## src/rtl/pipeline_wb_trace.sv

```systemverilog
// -----------------------------------------------------------------------------
// pipeline_wb_trace
//
// Write-back trace collector. Snoops the register-file write port of the
// pipeline and records every retired register write (destination, data and,
// optionally, a cycle timestamp) into a show-ahead FIFO that a debug host
// drains through a valid/pop handshake. Capture never back-pressures the
// pipeline: when the FIFO is full and nothing is popped, the write is dropped
// and the sticky overflow flag is raised.
//
// Optional feature macro: WB_TRACE_TS_EN
//   Adds a free-running TS_W-bit cycle counter, per-entry timestamp storage
//   and the rd_ts output port.
//
// Ports
//   clk       : single clock, rising edge
//   reset     : synchronous, active-high
//   wb_en     : write-back stage writes the register file this cycle
//   wb_rd     : destination register index
//   wb_data   : value being written
//   halt      : freeze capture (draining still works)
//   rd_en     : pop the head entry
//   rd_valid  : FIFO non-empty
//   rd_rd     : head entry destination index (don't-care when !rd_valid)
//   rd_data   : head entry data (don't-care when !rd_valid)
//   rd_ts     : head entry timestamp (WB_TRACE_TS_EN only)
//   count     : occupancy, 0..DEPTH
//   overflow  : sticky, a capture was dropped on a full FIFO
//   retired   : number of accepted entries, modulo 2^16
// -----------------------------------------------------------------------------
module pipeline_wb_trace #(
  parameter int DATA_W = 8,
  parameter int ADDR_W = 3,
  parameter int DEPTH  = 8,
  parameter int TS_W   = 16
) (
  input  logic                    clk,
  input  logic                    reset,
  input  logic                    wb_en,
  input  logic [ADDR_W-1:0]       wb_rd,
  input  logic [DATA_W-1:0]       wb_data,
  input  logic                    halt,
  input  logic                    rd_en,
  output logic                    rd_valid,
  output logic [ADDR_W-1:0]       rd_rd,
  output logic [DATA_W-1:0]       rd_data,
`ifdef WB_TRACE_TS_EN
  output logic [TS_W-1:0]         rd_ts,
`endif
  output logic [$clog2(DEPTH):0]  count,
  output logic                    overflow,
  output logic [15:0]             retired
);

  localparam int PW = $clog2(DEPTH);
  localparam int CW = PW + 1;

  logic [PW-1:0]     wr_ptr;
  logic [PW-1:0]     rd_ptr;
  logic [ADDR_W-1:0] rd_mem   [DEPTH];
  logic [DATA_W-1:0] data_mem [DEPTH];

  logic capture;
  logic full;
  logic pop;
  logic push;

  // Register 0 is hard-wired; writes to it never retire architecturally.
  assign capture  = wb_en && !halt && (wb_rd != '0);
  assign full     = (count == CW'(DEPTH));
  assign rd_valid = (count != '0);
  assign pop      = rd_en && rd_valid;
  // A pop in the same cycle frees the head slot, so a full FIFO still accepts.
  assign push     = capture && (!full || pop);

  // Show-ahead head: combinational read of registered pointer and storage only.
  assign rd_rd   = rd_mem[rd_ptr];
  assign rd_data = data_mem[rd_ptr];

  // NOTE: sequential state uses non-blocking assignments so every register
  // samples the pre-edge values of its neighbours, independent of block order.
  always_ff @(posedge clk) begin
    if (reset) begin
      wr_ptr   <= '0;
      rd_ptr   <= '0;
      count    <= '0;
      overflow <= 1'b0;
      retired  <= '0;
    end else begin
      // Pointers wrap naturally at DEPTH because DEPTH is a power of two.
      if (push) wr_ptr <= wr_ptr + 1'b1;
      if (pop)  rd_ptr <= rd_ptr + 1'b1;

      if (push && !pop)      count <= count + 1'b1;
      else if (pop && !push) count <= count - 1'b1;

      if (push)             retired  <= retired + 16'd1;
      if (capture && !push) overflow <= 1'b1;
    end
  end

  // NOTE: the storage array has no reset; only the pointers and count define
  // which slots hold live data, so clearing the array would buy nothing.
  always_ff @(posedge clk) begin
    if (push && !reset) begin
      rd_mem[wr_ptr]   <= wb_rd;
      data_mem[wr_ptr] <= wb_data;
    end
  end

`ifdef WB_TRACE_TS_EN
  logic [TS_W-1:0] cycle_cnt;
  logic [TS_W-1:0] ts_mem [DEPTH];

  // Free-running: keeps counting through halt so timestamps stay in real time.
  always_ff @(posedge clk) begin
    if (reset) cycle_cnt <= '0;
    else       cycle_cnt <= cycle_cnt + 1'b1;
  end

  always_ff @(posedge clk) begin
    if (push && !reset) ts_mem[wr_ptr] <= cycle_cnt;
  end

  assign rd_ts = ts_mem[rd_ptr];
`endif

endmodule

```

## config.mk

```make
export PLATFORM = asap7
export DESIGN_NAME = pipeline_wb_trace
export DESIGN_NICKNAME = d
export VERILOG_FILES = /design/src/rtl/pipeline_wb_trace.sv
export SDC_FILE = /design/constraint.sdc
export NUM_CORES = 1
export LEC_CHECK = 0
export BUFFER_PORTS_ARGS = -buffer_cell BUFx2_ASAP7_75t_R
export CAP_MARGIN = 25
export CORE_AREA = 2 2 15 15.2
export CORNER = BC
export DETAILED_ROUTE_END_ITERATION = 10
export DIE_AREA = 0 0 17 17.2
export PLACE_DENSITY = 0.71
export SETUP_SLACK_MARGIN = 50.0
export SYNTH_ARGS = -nofsm -noshare
export SYNTH_HDL_FRONTEND = slang
export SYNTH_SLANG_ARGS = --single-unit
export TNS_END_PERCENT = 30
```

## constraint.sdc

```tcl
# times in ps, capacitances in fF
create_clock -name clk -period 300 [get_ports clk]
set_input_delay 30 -clock clk [delete_from_list [all_inputs] [get_ports clk]]
set_output_delay 30 -clock clk [all_outputs]
set_load 0.5 [all_outputs]
```

## asap7_excerpts/config.mk

```make
# Some lines of asap7/config.mk
# A value set with ?= is a default, which the design's own settings replace.
export DONT_USE_CELLS          = *x1p*_ASAP7* *xp*_ASAP7*
export DONT_USE_CELLS          += SDF* ICG*
export MIN_ROUTING_LAYER       ?= M2
export MIN_CLK_ROUTING_LAYER   ?= M4
export MAX_ROUTING_LAYER       ?= M7
```

## asap7_excerpts/tech.lef

```lef
# Some lines of asap7/lef/asap7_tech_1x_201209.lef
LAYER M2
  TYPE ROUTING ;
  DIRECTION HORIZONTAL ;
  WIDTH 0.018 ;
  PITCH 0.045 0.036 ;
END M2
LAYER M3
  TYPE ROUTING ;
  DIRECTION VERTICAL ;
  PITCH 0.036 ;
  WIDTH 0.018 ;
END M3
LAYER M4
  TYPE ROUTING ;
  DIRECTION HORIZONTAL ;
  PITCH 0.048 ;
  WIDTH 0.024 ;
END M4
LAYER M5
  TYPE ROUTING ;
  DIRECTION VERTICAL ;
  PITCH 0.048 ;
  WIDTH 0.024 ;
END M5
LAYER M6
  TYPE ROUTING ;
  DIRECTION HORIZONTAL ;
  PITCH 0.064 ;
  WIDTH 0.032 ;
END M6
LAYER M7
  TYPE ROUTING ;
  DIRECTION VERTICAL ;
  PITCH 0.064 ;
  WIDTH 0.032 ;
  TYPE ROUTING ;
  DIRECTION VERTICAL ;
END M7
# Some lines of asap7/lef/asap7sc7p5t_28_R_1x_220121a.lef
SITE asap7sc7p5t
  CLASS CORE ;
  SIZE 0.054 BY 0.270 ;
END asap7sc7p5t
```

## asap7_excerpts/setRC.tcl

```tcl
# Some lines of asap7/setRC.tcl
# Resistance in kohm and capacitance in fF, per um of wire. Final timing uses extracted values instead.
set_layer_rc -layer M2 -resistance 4.62311E-02 -capacitance 1.84542E-01
set_layer_rc -layer M3 -resistance 3.63251E-02 -capacitance 1.53955E-01
set_layer_rc -layer M4 -resistance 2.03083E-02 -capacitance 1.89434E-01
set_layer_rc -layer M5 -resistance 1.93005E-02 -capacitance 1.71593E-01
set_layer_rc -layer M6 -resistance 1.18619E-02 -capacitance 1.76146E-01
set_layer_rc -layer M7 -resistance 1.25311E-02 -capacitance 1.47030E-01
set_wire_rc -signal -resistance 3.23151E-02 -capacitance 1.73323E-01
set_wire_rc -clock -resistance 5.13971E-02 -capacitance 1.44549E-01
```

## asap7_excerpts/cells.lib

```liberty
/* Parts of the Liberty data used for synthesis and timing (excerpt, values as in the source). It
   holds, for a selection of cell families, the type with the most instances after synthesis (run
   1). Some cells of the worst setup path after synthesis (run 1) are included. Delay tables are
   given for some arcs of that path. All files have the units and conditions of the first.
   Everything else is left out. */
/* asap7/lib/NLDM/asap7sc7p5t_INVBUF_RVT_FF_nldm_220122.lib.gz */
library (asap7sc7p5t_INVBUF_RVT_FF_nldm_211120) {
  delay_model : table_lookup;
  capacitive_load_unit (1,ff);
  leakage_power_unit : "1pW";
  time_unit : "1ps";
  voltage_unit : "1V";
  nom_temperature : 0;
  nom_voltage : 0.77;
  operating_conditions (PVT_0P77V_0C) {
    process : 1;
    temperature : 0;
    voltage : 0.77;
  }
  cell (INVx1_ASAP7_75t_R) {
    area : 0.04374;
    leakage_power () {
      value : 32.6162;
    }
    pin (Y) {
      direction : output;
      function : "!A";
      max_capacitance : 46.08;
    }
    pin (A) {
      direction : input;
      capacitance : 0.683716;
    }
  }
}
/* asap7/lib/NLDM/asap7sc7p5t_OA_RVT_FF_nldm_211120.lib.gz */
library (asap7sc7p5t_OA_RVT_FF_nldm_211120) {
  cell (OA21x2_ASAP7_75t_R) {
    area : 0.10206;
    leakage_power () {
      value : 118.393;
    }
    pin (Y) {
      direction : output;
      function : "(A1 * B) + (A2 * B)";
      max_capacitance : 92.16;
    }
    pin (A1) {
      direction : input;
      capacitance : 0.618357;
    }
    pin (A2) {
      direction : input;
      capacitance : 0.64849;
    }
    pin (B) {
      direction : input;
      capacitance : 0.636321;
    }
  }
}
/* asap7/lib/NLDM/asap7sc7p5t_SIMPLE_RVT_FF_nldm_211120.lib.gz */
library (asap7sc7p5t_SIMPLE_RVT_FF_nldm_250407) {
  lu_table_template (delay_template_7x7) {
    variable_1 : input_net_transition;
    variable_2 : total_output_net_capacitance;
  }
  cell (NAND2x1_ASAP7_75t_R) {
    area : 0.08748;
    cell_leakage_power : 73.0228;
    leakage_power () {
      value : 73.0228;
    }
    pin (Y) {
      direction : output;
      function : "(!A) + (!B)";
      max_capacitance : 46.08;
      timing () {
        related_pin : "A";
        timing_sense : negative_unate;
        timing_type : combinational;
        cell_rise (delay_template_7x7) {
          index_1 ("5, 10, 20, 40, 80, 160, 320");
          index_2 ("0.72, 1.44, 2.88, 5.76, 11.52, 23.04, 46.08");
          values ( \
            "7.75494, 9.7572, 13.6493, 21.2951, 36.4812, 66.7706, 127.311", \
            "9.39398, 11.4082, 15.3268, 23.0008, 38.2052, 68.507, 129.047", \
            "12.2943, 14.6909, 18.764, 26.4519, 41.6977, 72.0438, 132.584", \
            "16.4925, 19.5726, 24.8797, 33.49, 48.736, 79.0879, 139.679", \
            "22.6271, 26.6672, 33.6571, 44.9163, 62.784, 93.2773, 153.858", \
            "31.9254, 37.2873, 46.4897, 61.2265, 84.8613, 121.191, 182.38", \
            "47.13, 54.009, 65.6682, 85.2453, 116.418, 164.373, 238.201" \
          );
        }
      }
    }
    pin (A) {
      direction : input;
      capacitance : 1.07898;
    }
    pin (B) {
      direction : input;
      capacitance : 1.08055;
    }
  }
  cell (OR2x2_ASAP7_75t_R) {
    area : 0.08748;
    pin (Y) {
      direction : output;
      function : "(A) + (B)";
      max_capacitance : 92.16;
      timing () {
        related_pin : "B";
        timing_sense : positive_unate;
        timing_type : combinational;
        cell_rise (delay_template_7x7) {
          index_1 ("5, 10, 20, 40, 80, 160, 320");
          index_2 ("1.44, 2.88, 5.76, 11.52, 23.04, 46.08, 92.16");
          values ( \
            "13.5232, 15.8733, 20.0137, 27.7897, 43.0677, 73.4896, 134.273", \
            "15.043, 17.3886, 21.5341, 29.3215, 44.5975, 75.0388, 135.819", \
            "17.8193, 20.1622, 24.3099, 32.0981, 47.3896, 77.8063, 138.588", \
            "21.6832, 24.0893, 28.3038, 36.1642, 51.4196, 81.8846, 142.66", \
            "26.7702, 29.2902, 33.576, 41.4152, 56.7025, 87.1543, 147.935", \
            "33.2783, 36.071, 40.5396, 48.4281, 63.6392, 94.0728, 154.962", \
            "41.3801, 44.5787, 49.4787, 57.5926, 72.8219, 103.213, 164.019" \
          );
        }
      }
    }
    pin (A) {
      direction : input;
      capacitance : 0.574119;
    }
    pin (B) {
      direction : input;
      capacitance : 0.572042;
    }
  }
}
/* asap7/lib/NLDM/asap7sc7p5t_SEQ_RVT_FF_nldm_220123.lib */
library (asap7sc7p5t_SEQ_RVT_FF_nldm_220123) {
  cell (DFFHQNx1_ASAP7_75t_R) {
    area : 0.2916;
    leakage_power () {
      value : 150.698;
    }
    pin (QN) {
      direction : output;
      function : "IQN";
      max_capacitance : 46.08;
    }
    pin (CLK) {
      direction : input;
      capacitance : 0.52201;
    }
    pin (D) {
      direction : input;
      capacitance : 0.62135;
    }
    ff (IQN,IQNN) {
      clocked_on : "CLK";
      next_state : "!D";
    }
  }
}
```

### Use of the excerpt's cells after synthesis (run 1)

Instances and area:

| cell | count | area of all instances (um2) |
|---|---|---|
| NAND2x1 | 132 | 11.547 |
| DFFHQNx1 | 118 | 34.409 |
| OA21x2 | 99 | 10.104 |
| INVx1 | 64 | 2.799 |
| OR2x2 | 16 | 1.400 |
| types not in the excerpt (24) | 208 | 21.695 |
| total | 637 | 81.954 |

### Cell delays on the worst setup path before layout (run 1)

OpenSTA, ideal clock, no wires.

| start of the path | value |
|---|---|
| kind | register to register |
| clock arrival at the launching flip-flop | 0.0 ps |

Arc by arc:

| cell | pins | edges | slew at the input (ps) | load capacitance (fF) | cell delay (ps) |
|---|---|---|---|---|---|
| DFFHQNx1 | CLK to QN | rise to rise | 0.0 | 6.68 | 52.6 |
| AND4x1 | B to Y | rise to rise | 47.2 | 2.97 | 35.3 |
| OR2x2 | B to Y | rise to rise | 24.2 | 3.39 | 21.7 |
| AND3x1 | A to Y | rise to rise | 13.7 | 0.58 | 17.7 |
| BUFx2 | A to Y | rise to rise | 8.7 | 5.33 | 19.8 |
| FAx1 | CI to CON | rise to fall | 18.7 | 2.03 | 20.6 |
| OR3x1 | A to Y | fall to fall | 34.2 | 1.97 | 29.5 |
| AO21x1 | A2 to Y | fall to fall | 15.2 | 1.05 | 17.2 |
| NAND2x1 | A to Y | fall to rise | 8.8 | 0.62 | 8.7 |

| at the end point | value |
|---|---|
| arrival | 223.2 ps |
| data required time | 284.6 ps |
| setup slack | 61.4 ps |

==> results of run 1 <==
worst min-delay path by stage:
stage                     end  slack, ps  cells past startpoint
6_report       data_mem[5][3]          4                      3
5_1_grt        data_mem[6][1]          2                      3
4_1_cts        data_mem[5][6]          3                      3
3_5_place_dp   data_mem[5][0]         45                      2
3_3_place_gp   data_mem[5][0]         44                      2
2_1_floorplan  data_mem[3][3]         36                      1
layer usage:
| metal | track usage (%) | vias to the layer above |
|---|---|---|
| M1 | - | 2229 |
| M2 | 15.6 | 3066 |
| M3 | 14.3 | 295 |
| M4 | 2.94 | 43 |
| M5 | 1.75 | 0 |
| M6 | 0 | 0 |
| M7 | 0 | - |
flip-flops by register name, summed over array words and instances, names as in the netlist, named ones only:
name and count:
data_mem 64, rd_mem 24, retired 16, count 4
rd_ptr 3, wr_ptr 3, overflow 1
worst register-to-register path: cells and delay by family, from the launching register on:
kind	cells	stage delay, ps
fa+ha+maj	1	27
compound gates	1	18
simple gates	5	135
flops	1	58
cell usage after synthesis:
library cell | n | area share, %
AND2x2_ASAP7_75t_R | 9 | 0.96
AND3x1_ASAP7_75t_R | 14 | 1.5
AND3x2_ASAP7_75t_R | 2 | 0.25
AND4x1_ASAP7_75t_R | 2 | 0.25
AO21x1_ASAP7_75t_R | 16 | 1.7
AOI21x1_ASAP7_75t_R | 2 | 0.28
BUFx2_ASAP7_75t_R | 22 | 2.0
BUFx3_ASAP7_75t_R | 9 | 0.96
BUFx4f_ASAP7_75t_R | 1 | 0.14
BUFx6f_ASAP7_75t_R | 12 | 2.1
DFFHQNx1_ASAP7_75t_R | 118 | 42
FAx1_ASAP7_75t_R | 1 | 0.25
INVx1_ASAP7_75t_R | 64 | 3.4
NAND2x1_ASAP7_75t_R | 132 | 14
NAND3x1_ASAP7_75t_R | 1 | 0.20
NOR2x1_ASAP7_75t_R | 5 | 0.53
NOR3x1_ASAP7_75t_R | 1 | 0.20
NOR3x2_ASAP7_75t_R | 1 | 0.36
OA211x2_ASAP7_75t_R | 34 | 4.8
OA21x2_ASAP7_75t_R | 99 | 12
OAI21x1_ASAP7_75t_R | 21 | 3.0
OR2x2_ASAP7_75t_R | 16 | 1.7
OR3x1_ASAP7_75t_R | 28 | 3.0
OR4x1_ASAP7_75t_R | 15 | 1.9
OR4x2_ASAP7_75t_R | 1 | 0.14
OR5x1_ASAP7_75t_R | 4 | 0.57
XNOR2x1_ASAP7_75t_R | 2 | 0.43
XNOR2x2_ASAP7_75t_R | 4 | 0.78
XOR2x2_ASAP7_75t_R | 1 | 0.20
placed cells by master, fill, tap and decap left out, types with 4 or more instances in the layout:
| cell | count |
|---|---|
| OAI21x1_ASAP7_75t_R | 21 |
| INVx1_ASAP7_75t_R | 61 |
| NOR2x1_ASAP7_75t_R | 5 |
| OR2x2_ASAP7_75t_R | 16 |
| OR4x1_ASAP7_75t_R | 15 |
| BUFx2_ASAP7_75t_R | 59 |
| NAND2x1_ASAP7_75t_R | 131 |
| BUFx10_ASAP7_75t_R | 16 |
| BUFx12f_ASAP7_75t_R | 4 |
| AND2x2_ASAP7_75t_R | 9 |
| BUFx6f_ASAP7_75t_R | 5 |
| OR5x1_ASAP7_75t_R | 4 |
| XNOR2x2_ASAP7_75t_R | 4 |
| AND3x1_ASAP7_75t_R | 14 |
| OA21x2_ASAP7_75t_R | 99 |
| OA211x2_ASAP7_75t_R | 34 |
| INVx3_ASAP7_75t_R | 7 |
| DFFHQNx1_ASAP7_75t_R | 115 |
| BUFx3_ASAP7_75t_R | 14 |
| OR3x1_ASAP7_75t_R | 28 |
| AO21x1_ASAP7_75t_R | 16 |
where the power goes:
group          internal [uW]  switching, uW  total, uW
Clock                    539            268        807
Combinational            332            235        568
Sequential               693           55.8        748
kinds of logic (layout without fill, tap and decap cells):
family	Yosys count	count (layout)	synth area share, %
buffers and inverters	108	181	8.61
adder cells (fa/ha/maj)	1	1	0.249
AO/OA/AOI/OAI	172	172	22.1
flip-flops	118	118	42.0
XOR/XNOR	7	7	1.41
AND/OR/NAND/NOR	231	231	25.6
layout make-up:
type	instances	area share (%)
multi-input combinational	411	42.8
timing repair inverter	1	0.0924
timing repair buffer	84	8.22
sequential	118	36.4
tap	96	2.96
clock inverter	7	0.585
inverter	64	3.06
clock buffer	25	5.88
per-stage QoR:
stage,util [%],instances,hold WS [ps]
global route,56.6,806,2.49
floorplan,-,637,35.6
global placement,50.8,748,44.5
finish,56.6,806,4.45
detailed placement,50.8,748,44.6
CTS,56.6,806,3.17
what timing repair did:
action	CTS	global route
hold buffers	15	0
cloned	8	0
hold endpoints to repair	91	0
pin swaps	11	3
setup buffers	3	0
gates resized for setup	47	1
endpoints found under the setup margin	11	12
==> results by group, run 1 <==
Floorplan
  – Vertical extent of the die: 17.2 um
  – Chip Width: 17 um
  – Initial Utilization: 49.0%
  – Area of the core region: ~170 sq um
  – Boundary pin count: 49
  – Area of the die: around 290 sq um
  – FP Rows: between 40 and 50

Layout
  – Share of cells above drive strength 1: 41.0%
  – Final Net Count: 714
  – Synthesis-to-layout area growth: 15.5%
  – Total non-filler cell area in the finished layout: 94.7 sq um
  – Layout filler cell count: 822
  – FF/Latch Area: around 34 sq um
  – Diode count: 0
  – Multi-input logic area: 40.5 sq um

Critical path
  – Worst-path maximum fanout: 7
  – Register-to-register setup slack: 55 ps
  – Crit path kind: flop to primary output
  – Cell at the slowest stage of the critical path: DFFHQNx2_ASAP7_75t_R
  – Total stage count of the critical path: 7
  – Worst reg2reg path endpoint: count[2]
  – Top cell family by delay on the critical path: buffers and inverters
  – Arrival time worst endpoint: 223 ps
  – Stage delay of the slowest cell on the critical path: between 40 and 50 ps
  – R2r worst-path depth: 7
  – Source of the worst register-to-register timing path: count[0]
  – Cell-by-cell listing of the critical path: BUFx6f, BUFx16f, NAND2x1, OA211x2, OR3x1, OA21x2, BUFx3
  – Startpoint Class: flop
  – Buffers plus inverters on the worst setup path: 3
  – Capture point of the worst path: rd_data[0]
  – Data required time at the worst endpoint: 270 ps
  – Worst Setup End Kind: primary output

Route
  – Total number of vias: ~5.6k
  – DR WL M4: 152 um
  – Detailed-router iteration count before antenna repair: 3
  – M2 Wirelength: 659 um
  – Sum of routed wire length over all layers: 1.67 mm
  – M3 Routed Length: 817 um
  – Post-detailed-route wirelength per cell: 2.07 um
  – Highest routing layer actually used: M5
  – DR DRC count: 0
  – Drt initial violations: 117
  – Number of nets with antenna violations after routing: 0
  – Via/cell ratio: 6.99

Timing
  – Clock Skews: 4.09 ps
  – Final count of pins violating max slew: 0
  – Count of endpoints failing setup in the final report: 0
  – Min Clock Period, post-route: 253 ps
  – Final-report hold violation count: 0
  – Setup TNS after final layout: 0 ps
  – Final clock period utilization by the worst path: a little over four fifths
  – Worst slew margin: 61.0%
  – Fmax achieved: between 3 and 4 GHz
  – Transition time at the pin with the least slew margin: 125 ps
  – Post-route setup slack: 46.6 ps
  – Unrepaired setup endpoints after global routing: yes

Logic synthesis
  – Synth unique cells: 29
  – Portion of the post-synthesis area used by sequential elements: 42.0%
  – Synthesized area divided by synthesized cell count: 0.129 sq um
  – Synth Net Count: 654
  – Count of yosys warnings during synthesis: 1
  – #FFs+latches synth: 118
  – Netlist area before placement: about 82 sq um
  – Post-Syn Instances: 637

GRT
  – All-layer global routing usage: just over 7%
  – Largest net degree at the start of global routing: 28
  – First-pass GRT wire length: 2.67 mm
  – Vias in the first global route: ~5.4k
  – Global route overflow: 0

Power
  – Static power due to leakage: 0.0671 uW
  – P per Cell Area: around 22000 mW/mm^2
  – Overall power after layout: 2120 uW
  – Worst supply voltage drop on vdd: between 6 and 7 mV

Placed design
  – Final HPWL DP: ~980 um
  – DP Area: 85.0 sq um
  – Gp weighted congestion: 0.539
  – Port Buffers: 48
  – Worst setup slack after placement: 50.4 ps

Worst hold path
  – Worst min-delay path category: input pin to flop
  – Worst Min Path Start: wb_data[3]

Flow run
  – Max-cap viol count: 0

Clocking
  – Clock-pin slew on the worst setup and hold paths: 12 ps
  – Buffer cell driving the clock tree root: BUFx4_ASAP7_75t_R
  – TritonCTS clock tree: built
  – H-tree levels: 4
  – # clock sinks: 118
  – Clock Tree Buf Depth: 2
  – Clock buffer count from CTS: 17
  – Later-pin clock latency in the skew report: 62 ps

Run status
  – Run status: complete, no violations
Power figures use the tool's default switching activity.
==> run 2, diff against run 1 <==
==> constraint.sdc (replaced) <==
# times in ps, capacitances in fF
create_clock -name clk -period 245 [get_ports clk]
set_input_delay 24.5 -clock clk [delete_from_list [all_inputs] [get_ports clk]]
set_output_delay 24.5 -clock clk [all_outputs]
set_load 0.5 [all_outputs]
==> run 2 against run 1 <==
Effect of this change:
- the flow now finishes with violations (setup timing)
- wire length down 7.0%
- clock power is essentially flat
- flip-flop and latch count unchanged
- via count decreased by 0.51%
- first-iteration DRC count fell by 6.8%
- die area is the same
- sequential share of layout area decreased by 0.17 points
- setup slack got worse by 58 ps
- cell area increased by 0.51%
- critical path depth is 1 lower
- highest routed layer unchanged
- hold slack worse by 1.4 ps
==> results by group, run 2 (synthesis results as in run 1) <==
Power
  – Sequential power share: 37.7% (+2.4 points)
  – Worst supply voltage drop on vdd: 7.68 mV (+18%)
  – Switching part of the total: 26.2% (-0.12 points)
  – Share of total power in combinational logic: 28.9% (+2.2 points)
  – Clock network fraction of design power: 33.4% (-4.6 points)
  – P per Cell Area: 25400 mW/mm^2 (+13%)
  – Net switching power: 634 uW (+13%)
  – Int Pwr: 1780 uW (+14%)
  – Static power due to leakage: 0.0670 uW (-0.15%)

Floorplan
  – Area of the die: 292 sq um (unchanged)
  – FP Rows: 48 (unchanged)
  – Initial Utilization: 49.0% (unchanged)
  – Chip Width: 17 um (unchanged)
  – Vertical extent of the die: 17.2 um (unchanged)
  – Boundary pin count: 49 (unchanged)
  – Area of the core region: 167 sq um (unchanged)

Timing
  – Worst slew margin: 74.3% (+13 points)
  – Worst Hold Slack: 3.09 ps (-1.36 ps)
  – Clock Skews: 3.05 ps (-1.04 ps)
  – Final-report hold violation count: 0 (unchanged)
  – Unrepaired setup endpoints after global routing: yes
  – Count of endpoints failing setup in the final report: 10 (+10)
  – Post-route setup slack: -11.0 ps (-57.6 ps)
  – Transition time at the pin with the least slew margin: 82.3 ps (-42.5 ps)
  – Final count of pins violating max slew: 0 (unchanged)
  – Min Clock Period, post-route: 256 ps
  – Fmax achieved: slightly below 4 GHz
  – Final clock period utilization by the worst path: 104%

Layout
  – Share of cells above drive strength 1: 43.1% (+2.1 points)
  – Final Net Count: 737 (+3.2%)
  – Commonest cells after routing, fill and taps aside: NAND2x1_ASAP7_75t_R (131), DFFHQNx1_ASAP7_75t_R (114), OA21x2_ASAP7_75t_R (99), BUFx2_ASAP7_75t_R (73), INVx1_ASAP7_75t_R (62)
  – Diode count: 0 (unchanged)
  – Flip-flop count of the largest register, all copies and words added: 64 (unchanged)
  – Most frequent standard cell in the layout excluding fill and tap cells: NAND2x1_ASAP7_75t_R
  – Biggest regs: data_mem (64), rd_mem (24), retired (16)
  – Total non-filler cell area in the finished layout: 95.2 sq um (+0.51%)
  – Register with the most flip-flops: data_mem
  – Share of the core filled with cells: 56.9% (+0.29 points)
  – Synthesis-to-layout area growth: 16.1%

Placed design
  – Gp weighted congestion: 0.531 (-1.4%)
  – Port Buffers: 48 (unchanged)
  – Worst setup slack after placement: 17.6 ps (-32.8 ps)
  – DP Area: 86.4 sq um (+1.7%)
  – Final HPWL DP: 1.01 mm (+2.9%)

Clocking
  – Clock-pin slew on the worst setup and hold paths: 10 ps (-2 ps)
  – H-tree levels: 4 (unchanged)
  – Buffer cell driving the clock tree root: BUFx4_ASAP7_75t_R
  – # clock sinks: 118 (unchanged)
  – Clock buffer count from CTS: 17 (unchanged)
  – TritonCTS clock tree: built
  – Later-pin clock latency in the skew report: 61 ps (about the same)
  – Clock Tree Buf Depth: 2 (unchanged)

GRT
  – Global route overflow: 0 (unchanged)
  – Largest net degree at the start of global routing: 31 (+11%)
  – All-layer global routing usage: 6.58% (-0.53 points)
  – Vias in the first global route: 5325 (-1.2%)
  – First-pass GRT wire length: 2.51 mm (-6.0%)

Critical path
  – Register-to-register setup slack: 41 ps (-14 ps)
  – Worst-path maximum fanout: 30 (+23)
  – Data required time at the worst endpoint: 221 ps (-50 ps)
  – Arrival time worst endpoint: 231 ps (+8 ps)
  – Startpoint Class: flop
  – Worst Setup End Kind: primary output
  – Crit path kind: flop to primary output

Route
  – M2 Wirelength: 615 um (-6.7%)
  – Detailed-router iteration count before antenna repair: 3 (unchanged)
  – DR WL M4: 140 um (-7.9%)
  – Number of nets with antenna violations after routing: 0 (unchanged)
  – Drt initial violations: 109 (-6.8%)
  – Sum of routed wire length over all layers: 1.55 mm (-7.0%)
  – DR DRC count: 0 (unchanged)
  – Via/cell ratio: 6.78 (-3.0%)
  – Total number of vias: 5604 (-0.51%)
  – M3 Routed Length: 768 um (-6.0%)
  – Post-detailed-route wirelength per cell: 1.88 um (-9.4%)

Flow run
  – Max-cap viol count: 0 (unchanged)

Worst hold path
  – Worst min-delay path category: input pin to flop

Run status
  – Violated checks: setup timing
  – Run status: finished with violations
==> run 2: layout make-up <==
type / instances / area [sq um]
fillers: 850 / 72.1
multi-input cells: 412 / 41.0
flip-flops and latches: 118 / 34.5
repair buffers: 107 / 9.20
clock buffers: 29 / 4.83
inverters: 64 / 2.83
well taps: 96 / 2.80
clock inverters: 1 / 0.0729
==> run 2: worst max-delay path, stage by stage, from the launching register on <==
cell,delay (ps)
DFFHQNx2_ASAP7_75t_R,52
BUFx12f_ASAP7_75t_R,20
NAND2x1_ASAP7_75t_R,9
OA211x2_ASAP7_75t_R,28
OR3x1_ASAP7_75t_R,20
OA21x2_ASAP7_75t_R,13
BUFx2_ASAP7_75t_R,13
==> run 2: per-layer routing <==
layer	GRT usage, %	share of wire, %
M2	13.9	40
M3	13.2	49
M4	3.32	9.0
M5	1.57	1.7
M6	0	0
M7	0	0
==> run 2: timing repair <==
| action | in CTS | in global routing |
|---|---|---|
| cloned | 1 | 0 |
| setup buffers | 12 | 0 |
| gates resized for setup | 25 | 0 |
| hold buffers | 24 | 2 |
| hold endpoints to repair | 84 | 10 |
| pin swaps | 14 | 17 |
| endpoints found under the setup margin | 114 | 15 |
==> run 2: metrics by stage <==
stage               cells  total power (uW)  TNS (ps)
CTS                   825              2430     -29.4
global route          827              2480      -107
detailed placement    758              1570         0
finish                827              2420     -58.1
floorplan             637              1450         0
global placement      758              1560         0
==> run 2: final timing paths <==
kind,startpoint,endpoint,cells past startpoint
hold / removal,wb_rd[0],rd_mem[7][0],3
setup / recovery,flop,rd_data[4],6
hold reg to reg,data_mem[5][7],data_mem[5][7],2
setup reg to reg,count[3],count[2],8
==> run 2: power groups by stage <==
stage / clock (uW) / sequential (uW) / combinational (uW)
final: 808 / 911 / 698
after global routing: 837 / 915 / 731
after CTS: 814 / 912 / 704
after detailed placement: 0 / 934 / 634
after global placement: 0 / 933 / 628
after floorplan: 0 / 931 / 522
